[src/rtl/dff_share_arb.sv]
// -----------------------------------------------------------------------------
// dff_share_arb
//   Round-robin arbiter that shares one data register among NREQ requesters.
//   A winner is picked in IDLE, its word is loaded into q in LOAD (with a
//   one-cycle ack/q_valid pulse), and ownership is then held for HOLD_CYC
//   cycles before the pointer moves past the winner and arbitration resumes.
//
// Optional feature macro: SHARE_REG_PARITY_EN
//   When defined, adds input din_par and outputs q_par and par_err.
//   A word whose parity bit disagrees with ^din is rejected.
//
// Parameters
//   W        data word / register width
//   NREQ     number of requesters (2..8)
//   HOLD_CYC cycles ownership is held after the load (>= 1)
//
// Ports
//   clk      rising-edge clock
//   rst      synchronous reset, active-high
//   req      per-requester request level, held until ack
//   din      packed data words, requester i at [i*W +: W]
//   gnt      one-hot grant, all zero when idle
//   ack      one-hot single-cycle pulse: word captured into q
//   q        shared register contents
//   q_valid  single-cycle pulse coincident with ack
//   owner    index of the last captured requester
//   din_par  (SHARE_REG_PARITY_EN) per-requester parity of din
//   q_par    (SHARE_REG_PARITY_EN) registered ^q
//   par_err  (SHARE_REG_PARITY_EN) single-cycle pulse on a rejected word
// -----------------------------------------------------------------------------
module dff_share_arb #(
  parameter int W        = 8,
  parameter int NREQ     = 4,
  parameter int HOLD_CYC = 2,
  localparam int IW      = (NREQ > 1) ? $clog2(NREQ) : 1,
  localparam int CW      = (HOLD_CYC > 1) ? $clog2(HOLD_CYC) : 1
) (
  input  logic              clk,
  input  logic              rst,
  input  logic [NREQ-1:0]   req,
  input  logic [NREQ*W-1:0] din,
`ifdef SHARE_REG_PARITY_EN
  input  logic [NREQ-1:0]   din_par,
  output logic              q_par,
  output logic              par_err,
`endif
  output logic [NREQ-1:0]   gnt,
  output logic [NREQ-1:0]   ack,
  output logic [W-1:0]      q,
  output logic              q_valid,
  output logic [IW-1:0]     owner
);

  typedef enum logic [1:0] {
    S_IDLE = 2'd0,
    S_LOAD = 2'd1,
    S_HOLD = 2'd2
  } state_t;

  localparam logic [NREQ-1:0] ONE = NREQ'(1);

  state_t        state;
  logic [IW-1:0] ptr;      // first index searched on the next arbitration
  logic [IW-1:0] winner;   // requester currently granted
  logic [CW-1:0] cnt;      // remaining HOLD cycles minus one

  logic          rr_found;
  logic [IW-1:0] rr_idx;
  logic [W-1:0]  win_data;
  logic          par_ok;

  // Index after i, wrapping NREQ-1 -> 0.
  function automatic logic [IW-1:0] next_idx(input logic [IW-1:0] i);
    if (int'(i) == NREQ - 1) return '0;
    return i + 1'b1;
  endfunction

  // Round-robin search starting at ptr.
  // NOTE: every signal driven here gets a default first so no path leaves
  // it unassigned, which would otherwise infer a latch.
  always_comb begin
    logic [IW:0]   sum;
    logic [IW-1:0] j;
    rr_found = 1'b0;
    rr_idx   = '0;
    sum      = '0;
    j        = '0;
    for (int k = 0; k < NREQ; k++) begin
      sum = {1'b0, ptr} + (IW+1)'(k);
      if (sum >= (IW+1)'(NREQ)) sum = sum - (IW+1)'(NREQ);
      j = sum[IW-1:0];
      if (!rr_found && req[j]) begin
        rr_found = 1'b1;
        rr_idx   = j;
      end
    end
  end

  assign win_data = din[int'(winner)*W +: W];

`ifdef SHARE_REG_PARITY_EN
  assign par_ok = (din_par[winner] == ^win_data);
`else
  assign par_ok = 1'b1;
`endif

  // NOTE: all state uses non-blocking assignments so every register samples
  // the pre-edge values, independent of statement order.
  always_ff @(posedge clk) begin
    if (rst) begin
      state   <= S_IDLE;
      ptr     <= '0;
      winner  <= '0;
      cnt     <= '0;
      gnt     <= '0;
      ack     <= '0;
      q       <= '0;
      q_valid <= 1'b0;
      owner   <= '0;
`ifdef SHARE_REG_PARITY_EN
      q_par   <= 1'b0;
      par_err <= 1'b0;
`endif
    end else begin
      // Pulses last exactly one cycle unless re-asserted below.
      ack     <= '0;
      q_valid <= 1'b0;
`ifdef SHARE_REG_PARITY_EN
      par_err <= 1'b0;
`endif
      case (state)
        S_IDLE: begin
          if (rr_found) begin
            winner <= rr_idx;
            gnt    <= ONE << rr_idx;
            state  <= S_LOAD;
          end
        end

        S_LOAD: begin
          if (req[winner] && par_ok) begin
            q       <= win_data;
            owner   <= winner;
            ack     <= ONE << winner;
            q_valid <= 1'b1;
            cnt     <= CW'(HOLD_CYC - 1);
            state   <= S_HOLD;
`ifdef SHARE_REG_PARITY_EN
            q_par   <= ^win_data;
`endif
          end else begin
            // Withdrawn request or bad parity: drop the grant, no capture,
            // and move priority past this requester.
            gnt   <= '0;
            ptr   <= next_idx(winner);
            state <= S_IDLE;
`ifdef SHARE_REG_PARITY_EN
            par_err <= req[winner] && !par_ok;
`endif
          end
        end

        S_HOLD: begin
          if (cnt == '0) begin
            gnt   <= '0;
            ptr   <= next_idx(winner);
            state <= S_IDLE;
          end else begin
            cnt <= cnt - 1'b1;
          end
        end

        default: begin
          gnt   <= '0;
          state <= S_IDLE;
        end
      endcase
    end
  end

endmodule

[config.mk]
export PLATFORM = ihp-sg13g2
export DESIGN_NAME = dff_share_arb
export DESIGN_NICKNAME = d
export VERILOG_FILES = /design/src/rtl/dff_share_arb.sv
export SDC_FILE = /design/constraint.sdc
export NUM_CORES = 1
export LEC_CHECK = 0
export BUFFER_PORTS_ARGS = -buffer_cell sg13g2_buf_2
export CAP_MARGIN = 20
export CORE_ASPECT_RATIO = 1.1
export CORE_MARGIN = 30
export CORE_UTILIZATION = 46
export CTS_CLUSTER_SIZE = 7
export DETAILED_ROUTE_END_ITERATION = 7
export GPL_ROUTABILITY_DRIVEN = 0
export PLACE_DENSITY = 0.77
export SYNTH_ARGS = -nofsm -noshare
export SYNTH_HDL_FRONTEND = slang
export SYNTH_SLANG_ARGS = --single-unit
export TNS_END_PERCENT = 20
[constraint.sdc]
create_clock -name clk -period 1.05 [get_ports clk]
set_input_delay 0.315 -clock clk [delete_from_list [all_inputs] [get_ports clk]]
set_output_delay 0.315 -clock clk [all_outputs]
set_load 0.01 [all_outputs]
# Yosys cells after proc, flatten, opt, wreduce, memory -nomap -nowiden

Index checks and enable logic that the tools add are counted.

Flip-flop bits (word level): 26
Bits of input ports: 38
Output and inout port bits: 19
Logic and storage cells: 102

Add/sub/neg operators: 9
Order comparisons: 9
Equality and inequality tests: 7
Shifts and indexed selects: 3
Multiplexer cells: 47
Bitwise gates (word level): 2
Reduce and logical (&&, ||, !) cells: 16

Operators with widths:

| operator                                                                             | number |
|---|---|
| 2-bit 2-to-1 mux                                                                     | 16 |
| 32-bit by 6-bit indexed part select with 8-bit output                                | 1 |
| 1-bit 2-to-1 mux                                                                     | 19 |
| 2-bit by 3-bit < comparator with 1-bit output (second input constant)                | 5 |
| 4-bit 2-to-1 mux                                                                     | 3 |
| 4-bit case mux with 3 select lines                                                   | 1 |
| 1-bit binary-select mux with 2-bit select                                            | 5 |
| 3-bit greater-or-equal comparator (second input constant)                            | 3 |
| 2-bit != test (second input constant)                                                | 4 |
| 2-bit AND reduction                                                                  | 4 |
| 1-bit by 2-bit << shifter with 4-bit output (first input constant)                   | 2 |
| 2-bit by 1-bit subtractor with 2-bit output (second input constant)                  | 4 |
| 2-bit by 2-bit adder with 3-bit output (second input constant)                       | 2 |
| 2-bit case mux with 3 select lines                                                   | 1 |
| 3-bit AND reduction                                                                  | 2 |
| 2-bit by 1-bit equality test with 1-bit output (second input constant)               | 2 |
| 2-bit case mux with 2 select lines                                                   | 1 |
| 2-bit by 1-bit adder with 3-bit output (second input constant)                       | 1 |
| 2-bit by 3-bit greater-or-equal comparator with 1-bit output (second input constant) | 1 |
| 1-bit logical AND                                                                    | 3 |
| 1-bit zero test                                                                      | 3 |
| 3-bit OR reduction                                                                   | 1 |
| 2-bit by 1-bit adder with 2-bit output (second input constant)                       | 1 |
| 2-bit equality test (second input constant)                                          | 1 |
| 6 further kinds                                                                      | 7 |

# Longest topological paths before layout

Gate-level depths: netlist of run 1.

Word-level depth: 17
Mapped depth: 6
Gate-level depth less buffers: 4

# Worst setup path after synthesis of run 1

No wires, ideal clock.

Path kind: flip-flop to flip-flop
Start point: register winner[0]
End point: register owner[1]
Library setup time: 0.130 ns
Arrival: 0.861 ns
Data required time: 0.920 ns
Slack: 0.059 ns
Cell stages (with the launch flop): 7
Path buffers: 2
Clock period less this slack: 0.991 ns
Cells stage by stage: dfrbpq_1 -> buf_16 -> mux4_1 -> and3_2 -> buf_8 -> nand2_2 -> o21ai_1

Cells in the longest elaborated chain, start to end: 3

RTL lines:

| item                                      | line | RTL |
|---|---|---|
| start: declaration                        | 64   | `logic [IW-1:0] winner;` |
| start signal: assignment                  | 134  | `winner <= rr_idx;` |
| 1-bit binary-select mux with 2-bit select | 141  | `if (req[winner] && par_ok) begin` |
| 1-bit 2-to-1 mux (not written as such)    | 141  |  |
| 2-bit AND reduction (no line)             | n/a  |  |
| end signal: assignment                    | 143  | `owner <= winner;` |
| end: declaration                          | 51   | `output logic [IW-1:0] owner` |

Every way passes these cells. The select of a mux whose other input is x is not followed.
A chain may end at the register's enable or synchronous reset.

# Worst setup path in the final report of run 1

Start point: register winner[0]
End point: register gnt[3]

Cells in the longest elaborated chain, start to end: 4

RTL lines:

| item                                      | line | RTL |
|---|---|---|
| 1-bit binary-select mux with 2-bit select | 141  |  |
| 1-bit 2-to-1 mux (not written as such)    | 141  |  |
| 2-bit != test (no line)                   | n/a  |  |
| 3-bit AND reduction (no line)             | n/a  |  |
| end signal: assignment                    | 135  | `gnt <= ONE << rr_idx;` |
| end: declaration                          | 47   | `output logic [NREQ-1:0] gnt,` |

Every way passes these cells. The select of a mux whose other input is x is not followed.

==> results of run 1 <==
## tightest hold or removal path: cells and delay by family, from the launching register on
family                 cells  cell delay (ps)
AO/OA/AOI/OAI              1               50
buffers and inverters      1               40
flip-flops                 1              180
## worst max-delay path by stage
stage,start,cells after the start,end
after floorplan,winner[0],6,owner[1]
after global placement,req[2],6,gnt[3]
after detailed placement,req[3],7,owner[0]
after CTS,winner[0],6,owner[0]
after global routing,winner[0],5,gnt[3]
final,winner[0],5,gnt[3]
## where the power goes
group	total, mW	switching (mW)	internal [mW]
registers	1.44	0.0266	1.42
clock network	0.387	0.206	0.182
logic	0.385	0.176	0.208
## what timing repair did
action,4_1_cts,5_1_grt
setup buffers,0,0
endpoints found under the setup margin,1,2
gates resized for setup,1,1
## sequential cells by signal (all words and copies together) (netlist names)
signal	cells
q_valid	1
ptr	2
q	8
state	2
owner	2
cnt	1
gnt	4
ack	4
winner	2
## metrics by stage
stage | std cells | hold WS [ps] | setup WS (ps)
6_report | 263 | 302 | 77.4
4_1_cts | 263 | 304 | 43.6
3_5_place_dp | 256 | 288 | -69.9
5_1_grt | 263 | 314 | 25.2
2_1_floorplan | 185 | 289 | 59.0
3_3_place_gp | 256 | 287 | -58.3
## area by class of cell
| class | instances | area, um^2 |
|---|---|---|
| clock buffers | 5 | 72.6 |
| clock inverters | 2 | 10.9 |
| fillers | 322 | 2170 |
| inverters | 18 | 99.8 |
| multi-input cells | 105 | 1270 |
| flip-flops and latches | 26 | 1280 |
| tie cells | 26 | 189 |
| repair buffers | 81 | 742 |
## layer usage
layer	share of wire [%]	track usage [%]	up-vias	wire length, um
Metal5	0	0	-	0
Metal4	1.7	0	0	110
Metal3	36	5.77	26	2270
Metal2	62	13.3	572	3930
Metal1	-	-	760	-
## placed cells by master (no fill, tap or decap), drive strengths merged
cell type	instances
and4	4
a221oi	1
and3	2
and2	1
o21ai	17
mux4	9
nor4	8
nor2b	11
or4	2
mux2	2
nand2b	6
nor2	10
a21oi	4
nand3b	2
buf	86
tiehi	26
nor3	8
xnor2	1
dfrbpq	26
inv	20
nand2	17
## cells by family after synthesis
| group | synth area share [%] |
|---|---|
| buf+inv | 8.36 |
| compound gates | 7.38 |
| mux | 13.6 |
| other cells | 0.261 |
| flops | 45.8 |
| simple gates | 24.0 |
| xor+xnor | 0.522 |
==> summary.md, run 1 <==
| Metric | Value |
|---|---|
| Hold Fails Final Rpt | 0 |
| Most numerous cell in the Yosys netlist | dfrbpq_1 |
| Root Driver | buf_4 |
| H-tree depth | 2 |
| Cell count of the worst reg-to-reg path | 5 |
| Syn Std Cell Area | approximately 0.0028 mm^2 |
| Core area | 0.00583 mm^2 |
| CP max stage cell | mux4_1 |
| Hold Path Class | reg -> reg |
| Layout cell share with drive strength beyond 1 | 28.9% |
| Average via count per standard cell | around 5.2 |
| Number of CTS-inserted buffers | 5 |
| Drt pass-1 iters | 4 |
| Worst r2r src | winner[0] |
| Crit Path Category | reg -> reg |
| Number of top-level pins | 57 |
| Tot Pwr | 2.22 mW |
| VDD IR max | 2.70 mV |
| Clock transition at path regs | 50 ps |
| RSZ-0062 raised after global routing | no |
| DRT iter0 DRCs | 89 |
| # hold bufs at CTS | 0 |
| CP delay by family, top | multiplexers |
| Final ANT Viol Nets | 0 |
| Leading area contributor after synthesis | dfrbpq_1 |
| Yosys cell types | 27 |
| Max-fanout violation count | 0 |
| Hpwl dp | 5300 um |
| Die X | 134 um |
| Leakage | 153 nW |
| Die height | 142 um |
| Largest stage delay, worst path | 260 ps |
| FP Rows | 21 |
| Clock Skew | ~3 ps |
| Fin nets | 301 |
| Tap cell count | 0 |
| Fin crit period | 973 ps |
| Area share of the largest cell type after synthesis | approximately 46% |
| Post-layout util | ~63% |
| Synth warn | 1 |
| Final Max Tran Viols | 0 |
| Worst slew pin tran | 225 ps |
| GRT Total Usage | 4.54% |
| GRT overflow | 0 |
| Seq/Total Area, Yosys | 45.8% |
| Initial antenna violation count | 0 |
| Placed inst area | 0.00357 mm^2 |
| Antenna diode count | 0 |
| Setup TNS Final | 0 ps |
| Vias in the first global route | approximately 1400 |
| Die area | 0.0190 mm^2 |
| Buffers and inverters on the worst path | 1 |
| Max Fclk | 1030 MHz |
| Yosys reg bits | 26 |
| Drt drc | 0 |
| Worst Path Arrival | 1050 ps |
| Worst skew pair latency | 190 ps |
| Largest net degree at the start of global routing | 9 |
| Number of max-cap violations | 0 |
| Worst-path fanout max | 4 |
| Outcome | finished clean |
| WL per Instance | between 20 and 25 um |
| Commonest cells post-synth | dfrbpq_1 (26), inv_1 (17), o21ai_1 (17) |
| CP required | ~1100 ps |
| Synthesis-to-finish area growth | 31.5% |
| Pwr dens | approximately 610 mW/mm^2 |
| Syn avg cell area | 17.4 um^2 |
| Mapped Cells | between 150 and 200 |
| CTS tree | done |
| R2R Setup Slk | 80 ps |
| Endpoints failing setup | 0 |
| Initial Utilization | 47.7% |
| Hold Path Sink | q[3] |
| Global-route wire length before repair | 9330 um |
| Synth area leaders | dfrbpq_1 (46%), mux4_1 (12%), o21ai_1 (5.5%) |
| Worst Hold Path Cells | 2 |
| Fin area | 0.00366 mm^2 |
| Reg-to-Reg End | gnt[3] |
| Main synth FF type | dfrbpq_1 |
| Sink Count | 26 |
| Vias | between 1000 and 1500 |
| Crit-path cells | mux4_1 -> buf_2 -> and4_1 -> nor3_1 -> o21ai_1 |
| Setup crit start kind | flip-flop |
| Overall routed net length | 6310 um |
| IO buf count | 56 |
| Hold_sp | q[3] |
| CTS max path bufs | 2 |
| Fin crit share | between 90 and 100% |
| Rel. slew slack | 91.0% |
| Crit end category | flip-flop |
No activity file was read; power rests on OpenSTA's default activity.
==> inputs of run 2 (changes only) <==
- CAP_MARGIN: 20 -> 30
- CORE_UTILIZATION: 46 -> 40
- PLACE_DENSITY: 0.77 -> 0.68
==> run 2 against run 1 <==
Net effect:
- cell area grew 0.84%
- setup slack worse by 22 ps
- clock power grew 3%
- global-route usage down 0.42 points
- register-to-register slack worse by 20 ps
- die area increased by 8.3%
- critical path type unchanged
- sequential share of layout area decreased by 0.34 points
- largest power group unchanged
- critical path depth unchanged
- power grew 0.52%
==> summary.md, run 2 (synthesis results as in run 1) <==
| Metric | Value |
|---|---|
| Crit path launch | winner[0] |
| Clock Skew | 5.04 ps (+2.12 ps) |
| WL per Instance | 24.3 um (+1.4%) |
| Worst skew pair latency | 200 ps (about the same) |
| Hold Fails Final Rpt | 0 (unchanged) |
| Number of max-cap violations | 0 (unchanged) |
| Average via count per standard cell | 5.27 (+2.0%) |
| Hold Path Class | reg -> reg |
| Outcome | finished clean |
| Final worst slack | 55.6 ps (-21.8 ps) |
| CTS tree | done |
| Worst Path Arrival | 1080 ps (+30 ps) |
| Fillcell total | 408 (+27%) |
| Synthesis-to-finish area growth | 32.6% |
| Drt drc | 0 (unchanged) |
| GRT Total Usage | 4.12% (-0.42 points) |
| Sink Count | 26 (unchanged) |
| Drt pass-1 iters | 4 (unchanged) |
| Fin nets | 302 (+0.33%) |
| Post-layout util | 53.5% (-9.2 points) |
| Max-fanout violation count | 0 (unchanged) |
| Initial Utilization | 40.4% (-7.3 points) |
| Die X | 139 um (+4.0%) |
| DRT iter0 DRCs | 87 (-2.2%) |
| Tot Pwr | 2.23 mW (+0.52%) |
| Setup crit start kind | flip-flop |
| Setup TNS Final | 0 ps (unchanged) |
| Largest stage delay, worst path | 280 ps (+20 ps) |
| Root Driver | buf_4 |
| Max FFs per register | 8 (unchanged) |
| Fin crit period | 994 ps (+21.8 ps) |
| Placed cells | 257 (+0.39%) |
| VDD IR max | 4.61 mV (+71%) |
| Global-route wire length before repair | 9140 um (-2.1%) |
| Overall routed net length | 6420 um (+1.7%) |
| Leakage | 214 nW (+40%) |
| Number of CTS-inserted buffers | 5 (unchanged) |
| Die area | 0.0206 mm^2 (+8.3%) |
| Antenna diode count | 0 (unchanged) |
| CP max stage cell | mux4_1 |
| Biggest regs | q: 8 flops, ack: 4 flops, gnt: 4 flops |
| Worst-path fanout max | 4 (unchanged) |
| Die height | 147 um (+4.2%) |
| Hold Slack | 299 ps (-3.45 ps) |
| Final ANT Viol Nets | 0 (unchanged) |
| Placed inst area | 0.00359 mm^2 (+0.66%) |
| Fin area | 0.00369 mm^2 (+0.84%) |
| IO buf count | 56 (unchanged) |
| CP required | 1130 ps (about the same) |
| Endpoints failing setup | 0 (unchanged) |
| Crit end category | flip-flop |
| Core area | 0.00689 mm^2 (+18%) |
| Max Fclk | 1010 MHz (-2.2%) |
| Hold_sp | q[4] |
| Setup WS pre-CTS | -74.9 ps (-5.05 ps) |
| Finished Layout Cells | 264 (+0.38%) |
| Worst r2r src | winner[0] |
| Hpwl dp | 5420 um (+2.3%) |
| Vias in the first global route | 1385 (-2.7%) |
| Clock transition at path regs | 50 ps (about the same) |
| Fin crit share | 94.7% (+2.1 points) |
| CTS max path bufs | 2 (unchanged) |
| GRT overflow | 0 (unchanged) |
| Initial antenna violation count | 0 (unchanged) |
| Rel. slew slack | 91.1% (about the same) |
| Commonest non-fill, non-tap cell in the layout | buf_2 |
| # hold bufs at CTS | 0 (unchanged) |
| Crit-path cells | mux4_1 -> buf_2 -> and4_1 -> nor3_1 -> o21ai_1 |
| Tap cell count | 0 (unchanged) |
| Crit Path Category | reg -> reg |
| Number of top-level pins | 57 (unchanged) |
| Pwr dens | 604 mW/mm^2 (-0.32%) |
| FP Rows | 23 (+9.5%) |
| Vias | 1390 (+2.4%) |
| H-tree depth | 2 (unchanged) |
| Largest net degree at the start of global routing | 9 (unchanged) |
| Most flops, register | q |
| Layout cell share with drive strength beyond 1 | 28.8% (-0.11 points) |
| Final Max Tran Viols | 0 (unchanged) |
| Most frequent cells in the layout | buf_2 (60), dfrbpq_1 (26), tiehi (26), inv_1 (19), o21ai_1 (17) |
| RSZ-0062 raised after global routing | no |
| Worst slew pin tran | 224 ps (-0.164 ps) |
run 2: worst paths after layout:
check             endpoint  slack, ps  cells after the start
hold / removal        q[4]        300                      2
setup / recovery    gnt[0]         60                      5
setup reg to reg    gnt[0]         60                      5
hold reg to reg       q[4]        300                      2
run 2: per-layer routing:
layer	track usage, %	vias up	routed length (um)
Metal1	-	769	-
Metal2	11.4	593	3930
Metal3	5.73	28	2370
Metal4	0	0	126
Metal5	0	-	0
run 2: where the power goes:
part	switching, mW	internal, mW	total, mW
clock	0.215	0.182	0.397
combinational	0.176	0.212	0.389
sequential	0.0259	1.42	1.44
total	0.417	1.81	2.23
run 2: critical path: cells and delay by family (launching register included):
family          cells  cell delay [ps]
buf+inv             1              110
mux                 1              280
simple gates        2              210
flops               1              220
compound gates      1               60
run 2: layout make-up:
class / instances / area (um^2) / share of cell area (%)
sequential: 26 / 1270 / 34.5
multi-input combinational: 105 / 1270 / 34.4
timing repair buffer: 82 / 775 / 21.0
tie: 26 / 189 / 5.12
inverter: 18 / 99.8 / 2.71
clock buffer: 5 / 72.6 / 1.97
clock inverter: 2 / 10.9 / 0.295
run 2: timing repair:
| item | CTS | global route |
|---|---|---|
| gates resized for setup | 1 | 1 |
| setup buffers | 0 | 0 |
| endpoints found under the setup margin | 7 | 4 |
